<file path="src/rtl/spi_pkg.sv">
// spi_pkg: definitions shared by the SPI master and the SPI receive endpoint.
//   spi_state_e - receiver FSM states (IDLE, SHIFT)
//   SPI_DATA_W  - default word width
//   SPI_CPOL/SPI_CPHA - link mode 0: SCLK idles low, data sampled on rising SCLK
package spi_pkg;

  typedef enum logic {
    IDLE  = 1'b0,
    SHIFT = 1'b1
  } spi_state_e;

  localparam int unsigned SPI_DATA_W = 8;
  localparam bit          SPI_CPOL   = 1'b0;
  localparam bit          SPI_CPHA   = 1'b0;

endpackage

</file>
<file path="src/rtl/spi_slave_rx_if.sv">
// spi_slave_rx_if: SPI pins plus the receive-side valid/ready handshake.
//   sclk, cs, mosi       - SPI link from the master (cs active low)
//   rx_data, rx_valid    - received word and its valid flag
//   rx_ready             - consumer accept
//   overrun, busy        - status (overrun is a one-cycle pulse)
//   frame_err            - partial-word abort pulse, present only with
//                          SPI_RX_FRAME_ERR_EN defined
// modport slave  : the receiver (spi_slave_rx)
// modport master : the environment (SPI master pins + consumer)
interface spi_slave_rx_if import spi_pkg::*; #(
  parameter int unsigned DATA_W = SPI_DATA_W
);
  logic              sclk;
  logic              cs;
  logic              mosi;
  logic [DATA_W-1:0] rx_data;
  logic              rx_valid;
  logic              rx_ready;
  logic              overrun;
  logic              busy;
`ifdef SPI_RX_FRAME_ERR_EN
  logic              frame_err;
`endif

  modport slave (
    input  sclk, cs, mosi, rx_ready,
    output rx_data, rx_valid, overrun, busy
`ifdef SPI_RX_FRAME_ERR_EN
    , output frame_err
`endif
  );

  modport master (
    output sclk, cs, mosi, rx_ready,
    input  rx_data, rx_valid, overrun, busy
`ifdef SPI_RX_FRAME_ERR_EN
    , input frame_err
`endif
  );
endinterface

</file>
<file path="src/rtl/spi_sync_bit.sv">
// spi_sync_bit: STAGES-deep flop synchronizer for one asynchronous bit.
//   clk, rst_n - system clock, async active-low reset
//   i_d        - asynchronous input
//   o_q        - synchronized output; every stage resets to RST_VAL
module spi_sync_bit #(
  parameter int unsigned STAGES  = 2,
  parameter logic        RST_VAL = 1'b0
) (
  input  logic clk,
  input  logic rst_n,
  input  logic i_d,
  output logic o_q
);
  logic [STAGES-1:0] r_sync;

  always_ff @(posedge clk or negedge rst_n) begin
    if (!rst_n) r_sync <= {STAGES{RST_VAL}};
    else        r_sync <= {r_sync[STAGES-2:0], i_d};
  end

  assign o_q = r_sync[STAGES-1];
endmodule

</file>
<file path="src/rtl/spi_slave_rx.sv">
// spi_slave_rx: SPI mode-0 receive endpoint, MSB first, oversampled in clk.
//   clk, rst_n - system clock, async active-low reset
//   bus        - spi_slave_rx_if.slave: sclk/cs/mosi in, rx_data/rx_valid
//                out with rx_ready accept, overrun pulse, busy (= !cs_s)
// Optional: SPI_RX_FRAME_ERR_EN adds bus.frame_err, a one-cycle pulse when
// cs rises mid-word. DATA_W must match the interface's DATA_W.
module spi_slave_rx import spi_pkg::*; #(
  parameter int unsigned DATA_W      = SPI_DATA_W,
  parameter int unsigned SYNC_STAGES = 2
) (
  input  logic           clk,
  input  logic           rst_n,
  spi_slave_rx_if.slave  bus
);
  localparam int unsigned    CW    = $clog2(DATA_W);
  localparam logic [CW-1:0]  LAST  = CW'(DATA_W - 1);
  localparam logic [3:0]     FLUSH = 4'(SYNC_STAGES);

  logic w_sclk_s, w_cs_s, w_mosi_s;

  spi_sync_bit #(.STAGES(SYNC_STAGES), .RST_VAL(1'b0)) u_sync_sclk (
    .clk(clk), .rst_n(rst_n), .i_d(bus.sclk), .o_q(w_sclk_s));
  spi_sync_bit #(.STAGES(SYNC_STAGES), .RST_VAL(1'b1)) u_sync_cs (
    .clk(clk), .rst_n(rst_n), .i_d(bus.cs), .o_q(w_cs_s));
  spi_sync_bit #(.STAGES(SYNC_STAGES), .RST_VAL(1'b0)) u_sync_mosi (
    .clk(clk), .rst_n(rst_n), .i_d(bus.mosi), .o_q(w_mosi_s));

  spi_state_e        r_state, w_state_nxt;
  logic [CW-1:0]     r_bit_cnt, w_bit_cnt_nxt;
  logic [DATA_W-2:0] r_shift, w_shift_nxt;
  logic [DATA_W-1:0] r_data, w_word;
  logic              r_valid, r_overrun, r_busy, r_sclk_q, r_cs_hi;
  logic [3:0]        r_flush;
  logic              w_rise, w_done, w_partial;

  assign w_rise = w_sclk_s & ~r_sclk_q;
  assign w_word = {r_shift, w_mosi_s};

  always_ff @(posedge clk or negedge rst_n) begin
    if (!rst_n) r_state <= IDLE;
    else        r_state <= w_state_nxt;
  end

  always_comb begin
    w_state_nxt   = r_state;
    w_bit_cnt_nxt = r_bit_cnt;
    w_shift_nxt   = r_shift;
    w_done        = 1'b0;
    w_partial     = 1'b0;
    case (r_state)
      IDLE: begin
        w_bit_cnt_nxt = '0;
        w_shift_nxt   = '0;
        if (r_cs_hi && !w_cs_s) w_state_nxt = SHIFT;
      end
      SHIFT: begin
        if (w_cs_s) begin
          // cs release wins over a coincident SCLK rise
          w_state_nxt   = IDLE;
          w_bit_cnt_nxt = '0;
          w_shift_nxt   = '0;
          w_partial     = (r_bit_cnt != '0);
        end else if (w_rise) begin
          w_shift_nxt = w_word[DATA_W-2:0];
          if (r_bit_cnt == LAST) begin
            w_bit_cnt_nxt = '0;
            w_done        = 1'b1;
          end else begin
            w_bit_cnt_nxt = r_bit_cnt + 1'b1;
          end
        end
      end
      default: w_state_nxt = IDLE;
    endcase
  end

  // r_cs_hi records a genuine high on cs_s. It stays low until the
  // synchronizer has flushed its reset value, so a frame already in
  // progress when reset is released never looks like a cs fall.
  always_ff @(posedge clk or negedge rst_n) begin
    if (!rst_n) begin
      r_bit_cnt <= '0;
      r_shift   <= '0;
      r_data    <= '0;
      r_valid   <= 1'b0;
      r_overrun <= 1'b0;
      r_busy    <= 1'b0;
      r_sclk_q  <= 1'b0;
      r_cs_hi   <= 1'b0;
      r_flush   <= '0;
    end else begin
      r_bit_cnt <= w_bit_cnt_nxt;
      r_shift   <= w_shift_nxt;
      r_sclk_q  <= w_sclk_s;
      r_busy    <= ~w_cs_s;
      r_cs_hi   <= (r_flush == FLUSH) & w_cs_s;
      if (r_flush != FLUSH) r_flush <= r_flush + 1'b1;
      r_overrun <= 1'b0;
      if (w_done) begin
        if (!r_valid || bus.rx_ready) begin
          r_data  <= w_word;
          r_valid <= 1'b1;
        end else begin
          r_overrun <= 1'b1;
        end
      end else if (r_valid && bus.rx_ready) begin
        r_valid <= 1'b0;
      end
    end
  end

  assign bus.rx_data  = r_data;
  assign bus.rx_valid = r_valid;
  assign bus.overrun  = r_overrun;
  assign bus.busy     = r_busy;

`ifdef SPI_RX_FRAME_ERR_EN
  logic r_frame_err;
  always_ff @(posedge clk or negedge rst_n) begin
    if (!rst_n) r_frame_err <= 1'b0;
    else        r_frame_err <= (r_state == SHIFT) && w_partial;
  end
  assign bus.frame_err = r_frame_err;
`else
  // partial words are discarded silently; the abort flag has no consumer
  logic w_unused_partial;
  assign w_unused_partial = w_partial;
`endif
endmodule

</file>
<file path="src/flat_wrapper.sv">
// flat-port wrapper written by rule: the top's interface ports become plain ports
module spi_slave_rx_flat import spi_pkg::*;
#(
  parameter int unsigned DATA_W      = SPI_DATA_W,
  parameter int unsigned SYNC_STAGES = 2
)
  (clk, rst_n, bus_sclk, bus_cs, bus_mosi, bus_rx_ready, bus_rx_data, bus_rx_valid, bus_overrun, bus_busy);
  spi_slave_rx_if #(.DATA_W(DATA_W)) bus_i ();
  input  logic clk;
  input  logic rst_n;
  input wire logic [$bits(bus_i.sclk)-1:0] bus_sclk;
  input wire logic [$bits(bus_i.cs)-1:0] bus_cs;
  input wire logic [$bits(bus_i.mosi)-1:0] bus_mosi;
  input wire logic [$bits(bus_i.rx_ready)-1:0] bus_rx_ready;
  output wire logic [$bits(bus_i.rx_data)-1:0] bus_rx_data;
  output wire logic [$bits(bus_i.rx_valid)-1:0] bus_rx_valid;
  output wire logic [$bits(bus_i.overrun)-1:0] bus_overrun;
  output wire logic [$bits(bus_i.busy)-1:0] bus_busy;
  assign bus_i.sclk = bus_sclk;
  assign bus_i.cs = bus_cs;
  assign bus_i.mosi = bus_mosi;
  assign bus_i.rx_ready = bus_rx_ready;
  assign bus_rx_data = bus_i.rx_data;
  assign bus_rx_valid = bus_i.rx_valid;
  assign bus_overrun = bus_i.overrun;
  assign bus_busy = bus_i.busy;
  spi_slave_rx #(.DATA_W(DATA_W), .SYNC_STAGES(SYNC_STAGES)) u_core (.clk(clk), .rst_n(rst_n), .bus(bus_i));
endmodule
</file>
<file path="config.mk">
export PLATFORM = ihp-sg13g2
export DESIGN_NAME = spi_slave_rx_flat
export DESIGN_NICKNAME = d
export VERILOG_FILES = /design/src/rtl/spi_pkg.sv /design/src/rtl/spi_slave_rx_if.sv /design/src/rtl/spi_sync_bit.sv /design/src/rtl/spi_slave_rx.sv /design/src/flat_wrapper.sv
export SDC_FILE = /design/constraint.sdc
export NUM_CORES = 1
export LEC_CHECK = 0
export BUFFER_PORTS_ARGS = -buffer_cell sg13g2_buf_2
export CAP_MARGIN = 20
export CORE_MARGIN = 35
export CORE_UTILIZATION = 55
export CTS_CLUSTER_DIAMETER = 30
export DETAILED_ROUTE_END_ITERATION = 8
export PLACE_DENSITY = 0.81
export SLEW_MARGIN = 20
export SYNTH_ARGS = -nofsm -noshare
export SYNTH_HDL_FRONTEND = slang
export SYNTH_HIERARCHICAL = 1
export SYNTH_SLANG_ARGS = --single-unit
</file>
<file path="constraint.sdc">
create_clock -name clk -period 1.2 [get_ports clk]
set_input_delay 0.36 -clock clk [delete_from_list [all_inputs] [get_ports clk]]
set_output_delay 0.36 -clock clk [all_outputs]
set_load 0.02 [all_outputs]
</file>
After elaboration in Yosys (flattened, before gate mapping)
Index checks and enable logic that the tools add are counted.
- bits in registers: 34
- bits of input ports: 6
- output and inout port bits: 11
- logic and storage cells: 52
- add/sub/neg operators: 2
- equal/unequal tests: 5
- muxes and demuxes: 19
- bitwise operators: 5
- reductions and logical operators: 8
- operators by type and width (operator ; count):
    2-to-1 mux 7 bit ; 2
    one-hot mux 7 bit (2 select lines) ; 1
    2-to-1 mux 1 bit ; 11
    2-to-1 mux 3 bit ; 3
    one-hot mux 3 bit (2 select lines) ; 1
    adder 4 x 1 -> 4 bit, second input constant ; 1
    == test 4 x 2 -> 1 bit, second input constant ; 1
    != test 4 x 2 -> 1 bit, second input constant ; 1
    AND reduction 2 bit ; 2
    adder 3 x 1 -> 3 bit, second input constant ; 1
    == test 3 bit, second input constant ; 1
    != test 3 bit, second input constant ; 1
    NOT 1 bit ; 3
    bitwise AND 1 bit ; 2
    logical AND 1 bit ; 2
    logical NOT 1 bit ; 2
    != test 2 bit, second input constant ; 1
    one-hot mux 1 bit (2 select lines) ; 1
    nonzero test 2 bit ; 1
    logical OR 1 bit ; 1

Logic depth before layout (Yosys ltp)
Gate-level depths: netlist of the first run.
- depth in word-level cells: 7
- depth in mapped cells: 4
- gate-level depth less buffers: 4

Modules after synthesis
The synthesis of the first run kept the hierarchy.
- by module, submodules not included (module ; times used ; cells an instance ; area each (sq um) ; seq. area each (sq um)):
    spi_slave_rx ; 1 ; 89 ; 2001.3 ; 1371.7
    spi_sync_bit at u_core.u_sync_mosi ... ; 2 ; 2 ; 98.0 ; 98.0
    spi_sync_bit at u_core.u_sync_cs ; 1 ; 4 ; 112.5 ; 98.0

Worst setup path before layout of the first run
OpenSTA, ideal clock, no wires.
- kind: input to register
- start: input port bus_rx_ready
- end: register u_core.r_data[0], in the netlist u_core/bus.rx_data[0]
- library setup time: 0.122 ns
- data arrival time: 0.976 ns
- required time: 1.078 ns
- slack: 0.102 ns
- cell stages on the path: 3
- path through: nor2b_1 -> nor4_2 -> mux2_1
- cells in the longest elaborated chain, start to end: 2
- ends and longest elaborated chain (what ; line ; source):
    start, declared ; flat_wrapper.sv:14 ; input wire logic [$bits(bus_i.rx_ready)-1:0] bus_rx_ready;
    logical OR 1 bit ; spi_slave_rx.sv:100 ; if (!r_valid || bus.rx_ready) begin
    AND reduction 2 bit (no line) ; -- ;
    end signal, assigned ; spi_slave_rx.sv:101 ; r_data <= w_word;
    end, declared ; spi_slave_rx.sv:31 ; logic [DATA_W-1:0] r_data, w_word;
Every way passes these cells.
A chain may end at the register's enable or synchronous reset.

Worst setup path in the final report of the first run
- start: register u_core.r_sclk_q
- end: register u_core.r_data[0], in the netlist u_core/bus.rx_data[0]
- cells in the longest elaborated chain, start to end: 6
- ends and longest elaborated chain (what ; line ; source):
    start, declared ; spi_slave_rx.sv:32 ; logic r_valid, r_overrun, r_busy, r_sclk_q, r_cs_hi;
    start signal, assigned ; spi_slave_rx.sv:94 ; r_sclk_q <= w_sclk_s;
    NOT 1 bit ; spi_slave_rx.sv:36 ; assign w_rise = w_sclk_s & ~r_sclk_q;
    bitwise AND 1 bit ; spi_slave_rx.sv:36 ;
    2-to-1 mux 1 bit ; spi_slave_rx.sv:63 ; end else if (w_rise) begin
    2-to-1 mux 1 bit ; spi_slave_rx.sv:57 ; if (w_cs_s) begin
    2-to-1 mux 1 bit ; spi_slave_rx.sv:50 ; case (r_state)
    AND reduction 2 bit (no line) ; -- ;
Every way passes these cells.

==> results.ini, run 1 <==
[sta]
drv_slew = 0
setup_viol = 0
drv_fanout = 0
period_share_pct = 83.32
max_slew_margin_pct = 87.48
skew_ps = 8.761
hold_violations = 0
finalSetupTns_ps = 0
max_slew.worst_pin.slew_ps = 313.9
rsz0062_at_grt = false
fin_crit_ps = 999.9
fmax_ghz = 1.000

[die]
initial_core_util_pct = 59.37
ios = 17
num_rows = 16
die_w_um = 134.8
die-area_mm2 = 0.01817
die_height_um = 134.8
tapCellCount = 0
coreArea_mm2 = 0.003890

[synth]
synth_cell_types = 18
synth_top_area_share_pct = 72.11
synthFlopType = dfrbpq_1
ys_seq_area_share_pct = 72.11
yosys.area.top_type = dfrbpq_1
avgSynthCellArea_um2 = 23.81
synthTopCellsByArea = dfrbpq_1, mux2_1, nand2_1, a21oi_1, nor2_1
syn_area_mm2 = 0.002310
synth_most_common_cell = dfrbpq_1
yosys_warnings = 7
synthCells = 97
synth.top_cells.by_count = dfrbpq_1, nand2_1, a21oi_1, mux2_1, nor2_1
syn_nets = 103
synth_seq_cells = 34

[worst_setup_path]
reg2reg_to = u_core/bus.rx_data[0]
critPathCapture = u_core/bus.rx_data[0]
worstSetupStartpointType = register
path_cells = nand2b_1 > nor4_2 > buf_2 > mux2_1
r2r_setup_slack_ps = 200
endpoint_kind = register
critPathKind = register to register
crit_cells = 4
r2r_cells = 4
path_max_fanout = 8
crit_family = simple AND/OR/NAND/NOR gates
critPathSlowestCell = dfrbpq_1
cp.required_ps = 1320
path_buf_inv = 1
crit_start = u_core/r_sclk_q
regToRegStartpoint = u_core/r_sclk_q
arrival_ps = 1120
slowest_delay_ps = 200

[cts]
postCtsHoldBufs = 0
cts_setup_buffers = 0
clk_path_buf_depth = 2
clk_pin_slew_ps = 60
cts_root_buffer = buf_2
clk_latency_ps = 240
cts_tree = done
cts_made_buffers = 9
post_cts_resized = 0
htree_levels = 3
cts_sinks = 34

[layout]
nets = 136
area_delta_synth_final_pct = 13.35
drive_gt1_share_pct = 23.13
diodes = 0

[drt]
viasPerCell = 5.701
wl_metal2_um = 1844
wl_metal4_um = 70
dr.max_layer_used = Metal4
vias = 764
drt_wl_total_um = 3339
drtPass1Iterations = 4
dr_wl_metal3_um = 1424
final_antenna_net_count = 0
wire_per_inst_um = 24.92
drt_iter0_drc = 40
drc = 0

[global_route]
grt_max_degree = 9
grt_overflow_total = 0
grt_pass1_wl_um = 5126
grt_pass1_vias = 805
grtUsageTotal_pct = 2.695
antenna_found_initial = 0

[placed_design]
port_buffers = 16
place_congestion = 0.4834
hpwlAfterDp_um = 2563

[flow_run]
cap_violations = 0

[min_path]
hp-class = register to register

[power_and_ir_drop]
irDropWorstVdd_v = 0.005998
total_power_mw = 1.984
p_leak_nw = 95.28
p_per_area_mw_per_mm2 = 757.8

[status]
outcome = finished clean

-- stage by stage --
step	hold WS (ps)	setup WS, ps	cells	instance area, um^2	utilization [%]
final	193.0	200.1	134	2618	67.30
after global routing	177.3	132.3	134	2618	67.30
after CTS	197.9	199.6	134	2618	67.30
after detailed placement	184.2	117.5	119	2504	64.37
after global placement	183.7	145.9	119	2504	64.37
after floorplan	183.6	101.6	97	2310	-
-- cell type report --
| cell class | count | area (um^2) |
|---|---|---|
| clock buffer | 9 | 81.65 |
| sequential | 34 | 1666 |
| clock inverter | 6 | 32.66 |
| timing repair buffer | 23 | 201.4 |
| inverter | 3 | 19.96 |
| multi-input combinational | 59 | 616.9 |
| fill | 174 | 1272 |
-- power breakdown --
group,switching [mW],internal (mW)
clock network,0.247,0.162
registers,0.00494,1.53
logic,0.0283,0.0146
-- worst min path at each step --
stage               cells past startpoint  slack [ps]                            to                         start
finish                                  0         190  u_core/u_sync_sclk/r_sync[1]  u_core/u_sync_sclk/r_sync[0]
CTS                                     0         200  u_core/u_sync_sclk/r_sync[1]  u_core/u_sync_sclk/r_sync[0]
detailed placement                      0         180    u_core/u_sync_cs/r_sync[1]    u_core/u_sync_cs/r_sync[0]
global route                            1         180  u_core/u_sync_sclk/r_sync[0]                      bus_sclk
floorplan                               0         180    u_core/u_sync_cs/r_sync[1]    u_core/u_sync_cs/r_sync[0]
global placement                        0         180  u_core/u_sync_mosi/r_sync[1]  u_core/u_sync_mosi/r_sync[0]
-- per-layer routing --
metal	vias to the layer above	global-route usage, %
Metal3	12	4.264
Metal2	336	6.783
Metal5	-	0
Metal4	0	0
Metal1	416	-
-- state kept, by name, indices dropped and copies added (netlist names) --
name and flops:
u_core/r_shift 7, u_core/r_sclk_q 1, u_core/u_sync_sclk/r_sync 2, u_core/bus.busy 1
u_core/u_sync_cs/r_sync 2, u_core/u_sync_mosi/r_sync 2, u_core/bus.rx_valid 1, u_core/bus.overrun 1
u_core/bus.rx_data 8, u_core/r_cs_hi 1, u_core/r_state 1, u_core/r_flush 4
u_core/r_bit_cnt 3
-- logic make-up after synthesis --
logic type             synth area share (%)
AO/OA/AOI/OAI                         3.928
multiplexers                          6.284
buffers and inverters                 1.178
AND/OR/NAND/NOR                       13.35
flip-flops                            72.11
XOR/XNOR                              3.142
-- worst register-to-register path, stage delays in order (launching register included) --
cell and delay [ps]:
dfrbpq_1 200, nand2b_1 150, nor4_2 160, buf_2 170, mux2_1 190
-- cells in the final DEF, fill, tap and decap left out --
cell / count
o21ai_1: 1
dfrbpq_1: 34
nor2_1: 6
xnor2_1: 3
mux2_1: 8
buf_1: 4
nand3b_1: 2
nor2b_1: 2
inv_1: 7
nor4_2: 1
a21oi_1: 9
nand2_1: 19
nand3_1: 1
nor3_1: 1
buf_2: 28
inv_2: 2
nand2b_1: 2
or3_1: 2
xor2_1: 2
No activity file was read; power rests on OpenSTA's default activity.
==> run 2, diff against run 1 <==
ABC_AREA = 1   (was unset)
CORE_UTILIZATION = 50   (was 55)
PLACE_DENSITY = 0.77   (was 0.81)
clock period = 0.8 ns   (was 1.2 ns; I/O delays follow)
==> results.ini, run 2 <==
[status]
outcome = finished with violations  ; was finished clean
violations = setup timing

[flow_run]
cap_violations = 0  ; unchanged

[global_route]
grt_pass1_vias = 953  ; was 805
grtUsageTotal_pct = 2.569  ; was 2.695%
antenna_found_initial = 0  ; unchanged
grt_pass1_wl_um = 5580  ; was 5126 um
grt_max_degree = 9  ; unchanged
grt_overflow_total = 0  ; unchanged

[layout]
nets = 175  ; was 136
drive_gt1_share_pct = 34.68  ; was 23.13%
fin_area_mm2 = 0.003016  ; was 0.002618 mm^2
final_common_cell = dfrbpq_1  ; unchanged
diodes = 0  ; unchanged
multi_input_area_um2 = 626.0  ; was 616.9 um^2
largest_reg_flops = 8  ; unchanged
n_fill_cell = 190  ; was 174
layout_common_cells = dfrbpq_1, buf_2, inv_1  ; was dfrbpq_1, buf_2, nand2_1
final_util_pct = 68.37  ; was 67.30%
seqCellArea_mm2 = 0.001678  ; was 0.001666 mm^2
area_delta_synth_final_pct = 26.68  ; was 13.35%

[die]
die_height_um = 139  ; was 134.8 um
tapCellCount = 0  ; unchanged
ios = 17  ; unchanged
die_w_um = 139  ; was 134.8 um
num_rows = 17  ; was 16
initial_core_util_pct = 53.97  ; was 59.37%
die-area_mm2 = 0.01932  ; was 0.01817 mm^2
coreArea_mm2 = 0.004411  ; was 0.003890 mm^2

[worst_setup_path]
r2r_cells = 8  ; was 4
arrival_ps = 980  ; was 1120 ps
crit_start = u_core/u_sync_cs/r_sync[1]  ; was u_core/r_sclk_q
path_max_fanout = 8  ; unchanged
slowest_delay_ps = 190  ; was 200 ps
critPathKind = register to register  ; unchanged
crit_family = simple AND/OR/NAND/NOR gates  ; unchanged
path_cells = inv_2 > inv_2 > nand2_2 > nor2_2 > nand3_1 > buf_4 > nand2_1 > nand2_1  ; was nand2b_1 > nor4_2 > buf_2 > mux2_1
path_buf_inv = 3  ; was 1
critPathCapture = u_core/bus.rx_data[5]  ; was u_core/bus.rx_data[0]
endpoint_kind = register  ; unchanged
cp.required_ps = 910  ; was 1320 ps
worstSetupStartpointType = register  ; unchanged
r2r_setup_slack_ps = -70  ; was 200 ps
critPathSlowestCell = dfrbpq_1  ; unchanged
crit_cells = 8  ; was 4
reg2reg_to = u_core/bus.rx_data[5]  ; was u_core/bus.rx_data[0]
regToRegStartpoint = u_core/u_sync_cs/r_sync[1]  ; was u_core/r_sclk_q

[drt]
wire_per_inst_um = 21.75  ; was 24.92 um
final_antenna_net_count = 0  ; unchanged
drt_iter0_drc = 38  ; was 40
vias = 937  ; was 764
drtPass1Iterations = 4  ; unchanged
drc = 0  ; unchanged
drt_wl_total_um = 3763  ; was 3339 um
viasPerCell = 5.416  ; was 5.701

[power_and_ir_drop]
p_leak_nw = 112.3  ; was 95.28 nW
p_per_area_mw_per_mm2 = 1021  ; was 757.8 mW/mm^2
irDropWorstVdd_v = 0.007002  ; was 0.005998 V

[synth]
avgSynthCellArea_um2 = 20.00  ; was 23.81 um^2
synth_most_common_cell = dfrbpq_1  ; unchanged
synth.top_cells.by_count = dfrbpq_1, nand2_1, inv_1, o21ai_1, nand4_1  ; was dfrbpq_1, nand2_1, a21oi_1, mux2_1, nor2_1
synthTopCellsByArea = dfrbpq_1, nand2_1, o21ai_1, nand4_1, inv_1  ; was dfrbpq_1, mux2_1, nand2_1, a21oi_1, nor2_1
syn_nets = 125  ; was 103
ys_seq_area_share_pct = 69.97  ; was 72.11%
synth_seq_cells = 34  ; unchanged
yosys_warnings = 7  ; unchanged
synth_top_area_share_pct = 69.97  ; was 72.11%
yosys.area.top_type = dfrbpq_1  ; unchanged
synthCells = 119  ; was 97
synthFlopType = dfrbpq_1  ; unchanged
synth_cell_types = 19  ; was 18
syn_area_mm2 = 0.002380  ; was 0.002310 mm^2

[cts]
clk_pin_slew_ps = 60  ; about the same
cts_root_buffer = buf_2  ; unchanged
cts_made_buffers = 9  ; unchanged
clk_path_buf_depth = 2  ; unchanged
htree_levels = 3  ; unchanged
postCtsHoldBufs = 0  ; unchanged
cts_sinks = 34  ; unchanged
cts_tree = done  ; unchanged
clk_latency_ps = 220  ; was 240 ps

[sta]
skew_ps = 5.674  ; was 8.761 ps
setup_ws_ps = -72.49  ; was 200.1 ps
setup_viol = 13  ; was 0
period_share_pct = 109.1  ; was 83.32%
hold_violations = 0  ; unchanged
fmax_ghz = 1.146  ; was 1.000 GHz
max_slew_margin_pct = 93.75  ; was 87.48%
drv_fanout = 0  ; unchanged
drv_slew = 0  ; unchanged
rsz0062_at_grt = true  ; was false
max_slew.worst_pin.slew_ps = 156.8  ; was 313.9 ps
fin_crit_ps = 872.5  ; was 999.9 ps

[placed_design]
hpwlAfterDp_um = 2603  ; was 2563 um
dpl_worst_slack_ps = -20.75  ; was 117.5 ps
dpl_cell_area_mm2 = 0.002687  ; was 0.002504 mm^2
port_buffers = 16  ; unchanged
place_congestion = 0.4982  ; was 0.4834

[min_path]
hp-class = input pin to register  ; was register to register

-- run 2: cell count changes after synthesis, sizes merged, moves of 2 or more --
| cell | previous run | this run |
|---|---|---|
| mux2 | 8 | 0 |
| nand4 | 0 | 8 |
| xnor2 | 3 | 1 |
| inv | 3 | 15 |
| nand3 | 1 | 4 |
| or3 | 2 | 0 |
| o21ai | 1 | 10 |
| buf | 1 | 4 |
| a21oi | 9 | 3 |
| nand2 | 19 | 28 |
-- run 2: power by group --
part,internal (mW),switching (mW)
sequential,2.32,0.0155
combinational,0.0586,0.0674
clock,0.244,0.372
total,2.62,0.454
-- run 2: metrics by stage --
stage,instances,power (mW),TNS (ps),hold slack [ps]
after floorplan,119,2.415,-129.3,183.6
final,173,3.079,-365.2,98.08
after detailed placement,153,2.482,-122.3,188.3
after global routing,173,3.166,-1612,65.39
after CTS,172,3.092,-62.52,88.02
after global placement,153,2.477,-125.8,184.2
-- run 2: kinds of logic after synthesis --
| kind of cell | share of synthesized area [%] |
|---|---|
| xor+xnor | 1.220 |
| buf+inv | 5.488 |
| flops | 69.97 |
| simple gates | 18.37 |
| compound gates | 4.954 |
-- run 2: final cells by class --
class	count	area share, %
Multi-Input combinational cell	66	20.76
Sequential cell	34	55.66
Clock inverter	6	1.083
Clock buffer	9	2.708
Timing Repair Buffer	43	16.91
Inverter	15	2.888
-- run 2: how the worst min path moves through the flow --
| stage | slack, ps | end | start | depth (start not counted) |
|---|---|---|---|---|
| 2_1_floorplan | 180 | u_core/u_sync_cs/r_sync[1] | u_core/u_sync_cs/r_sync[0] | 0 |
| 3_3_place_gp | 180 | u_core/u_sync_mosi/r_sync[1] | u_core/u_sync_mosi/r_sync[0] | 0 |
| 3_5_place_dp | 190 | u_core/u_sync_cs/r_sync[1] | u_core/u_sync_cs/r_sync[0] | 0 |
| 4_1_cts | 90 | u_core/u_sync_mosi/r_sync[0] | bus_mosi | 1 |
| 5_1_grt | 70 | u_core/u_sync_sclk/r_sync[0] | bus_sclk | 1 |
| 6_report | 100 | u_core/u_sync_mosi/r_sync[0] | bus_mosi | 1 |
-- run 2: what timing repair did --
item / 4_1_cts / 5_1_grt
resized for setup: 6 / 21
endpoints found under the setup margin: 13 / 28
setup buffers: 4 / 3
-- run 2: metal layers --
layer / GRT usage, % / routed length [um]
Metal2: 5.351 / 1918
Metal4: 0 / 55
Metal5: 0 / 0
Metal3: 4.940 / 1789
==> run 3, diff against run 2 <==
CORE_UTILIZATION = 55   (was 50)
PLACE_DENSITY = 0.81   (was 0.77)
clock period = 1.1 ns   (was 0.8 ns; I/O delays follow)
==> results.ini, run 3 (same netlist as run 2, synthesis figures left out) <==
[power_and_ir_drop]
irDropWorstVdd_v = 0.007565  ; was 0.007002 V
p_leak_nw = 93.34  ; was 112.3 nW
p_per_area_mw_per_mm2 = 822.2  ; was 1021 mW/mm^2

[worst_setup_path]
endpoint_kind = register  ; unchanged
arrival_ps = 1100  ; was 980 ps
cp.required_ps = 1200  ; was 910 ps
path_max_fanout = 8  ; unchanged
r2r_setup_slack_ps = 100  ; was -70 ps
worstSetupStartpointType = register  ; unchanged
critPathKind = register to register  ; unchanged

[cts]
cts_setup_buffers = 0  ; was 4
cts_sinks = 34  ; unchanged
clk_pin_slew_ps = 60  ; about the same
cts_root_buffer = buf_2  ; unchanged
htree_levels = 3  ; unchanged
cts_made_buffers = 9  ; unchanged
clk_path_buf_depth = 2  ; unchanged
cts_tree = done  ; unchanged
clk_latency_ps = 220  ; about the same

[global_route]
antenna_found_initial = 0  ; unchanged
grtUsageTotal_pct = 2.846  ; was 2.569%
grt_max_degree = 9  ; unchanged
grt_pass1_vias = 939  ; was 953
grt_overflow_total = 0  ; unchanged
grt_pass1_wl_um = 5731  ; was 5580 um

[drt]
wire_per_inst_um = 22.54  ; was 21.75 um
viasPerCell = 5.576  ; was 5.416
final_antenna_net_count = 0  ; unchanged
drtPass1Iterations = 4  ; unchanged
drt_wl_total_um = 3561  ; was 3763 um
drc = 0  ; unchanged
vias = 881  ; was 937
drt_iter0_drc = 24  ; was 38

[sta]
period_share_pct = 90.77  ; was 109.1%
hold_violations = 0  ; unchanged
skew_ps = 6.376  ; was 5.674 ps
drv_slew = 0  ; unchanged
drv_fanout = 0  ; unchanged
rsz0062_at_grt = false  ; was true
max_slew.worst_pin.slew_ps = 222.5  ; was 156.8 ps
finalSetupTns_ps = 0  ; was -365.2 ps
fmax_ghz = 1.002  ; was 1.146 GHz
fin_crit_ps = 998.4  ; was 872.5 ps
max_slew_margin_pct = 91.13  ; was 93.75%
setup_viol = 0  ; was 13

[placed_design]
place_congestion = 0.5129  ; was 0.4982
dpl_cell_area_mm2 = 0.002571  ; was 0.002687 mm^2
hpwlAfterDp_um = 2746  ; was 2603 um
dpl.cell_count = 143  ; was 153
port_buffers = 16  ; unchanged

[die]
die_height_um = 135.8  ; was 139 um
tapCellCount = 0  ; unchanged
coreArea_mm2 = 0.003948  ; was 0.004411 mm^2
initial_core_util_pct = 60.29  ; was 53.97%
die_w_um = 135.8  ; was 139 um
num_rows = 16  ; was 17
die-area_mm2 = 0.01844  ; was 0.01932 mm^2
ios = 17  ; unchanged

[layout]
layout_common_cells = dfrbpq_1, buf_2, nand2_1  ; was dfrbpq_1, buf_2, inv_1
nets = 160  ; was 175
fin_area_mm2 = 0.002687  ; was 0.003016 mm^2
layoutNonFillerInstCount = 158  ; was 173
n_fill_cell = 184  ; was 190
area_delta_synth_final_pct = 12.88  ; was 26.68%
diodes = 0  ; unchanged
largest_reg_flops = 8  ; unchanged
final_common_cell = dfrbpq_1  ; unchanged
drive_gt1_share_pct = 21.52  ; was 34.68%

[flow_run]
cap_violations = 0  ; unchanged

[min_path]
hp-class = input pin to register  ; unchanged

[status]
outcome = finished clean  ; was finished with violations

-- run 3: layer usage --
metal   vias to the layer above  GRT usage, %  share of wire, %  routed length (um)
Metal4                        0             0               1.3                  46
Metal1                      485             -                 -                   -
Metal2                      390         6.652                50                1794
Metal5                        -             0                 0                   0
Metal3                        6         4.905                48                1719
-- run 3: area by class of cell --
type | instances | area, um^2 | share of cell area (%)
Timing Repair Buffer | 28 | 235.9 | 8.778
Inverter | 15 | 87.09 | 3.241
Clock inverter | 6 | 32.66 | 1.215
Sequential cell | 34 | 1666 | 61.99
Clock buffer | 9 | 81.65 | 3.038
Multi-Input combinational cell | 66 | 584.2 | 21.74
-- run 3: through the flow --
| step | total power, mW | util, % | hold WS, ps | setup slack (ps) |
|---|---|---|---|---|
| after global routing | 2.273 | 68.06 | 155.5 | 20.01 |
| after detailed placement | 1.790 | 65.12 | 188.9 | 78.42 |
| after floorplan | 1.755 | - | 183.6 | 259.5 |
| after CTS | 2.224 | 68.01 | 175.6 | 86.59 |
| final | 2.209 | 68.06 | 184.3 | 101.6 |
| after global placement | 1.784 | 64.94 | 185.5 | 143.8 |
-- run 3: final timing paths --
check / start / to / depth (start not counted)
hold / removal: bus_sclk / u_core/u_sync_sclk/r_sync[0] / 1
min in group asynchronous: rst_n / u_core/r_bit_cnt[2] / 1
hold reg to reg: u_core/u_sync_cs/r_sync[0] / u_core/u_sync_cs/r_sync[1] / 0
setup / recovery: u_core/r_bit_cnt[0] / u_core/bus.rx_data[5] / 6
setup reg to reg: u_core/r_bit_cnt[0] / u_core/bus.rx_data[5] / 6
max in group asynchronous: rst_n / u_core/bus.rx_data[4] / 2
-- run 3: where the power goes --
| group | internal [mW] | switching (mW) | total, mW |
|---|---|---|---|
| combinational | 0.0233 | 0.0379 | 0.0612 |
| clock | 0.177 | 0.269 | 0.447 |
| sequential | 1.69 | 0.0138 | 1.70 |
-- run 3: timing repair --
item | in CTS | in global routing
hold buffers | 0 | 0
resized for setup | 0 | 1
endpoints found under the setup margin | 0 | 3
-- run 3: critical path, cell delays in order (launching register included) --
cell and delay (ps):
dfrbpq_1 220, nand2_1 120, nor2_2 90, buf_1 90, buf_1 150, nand4_1 150
nand2_1 60
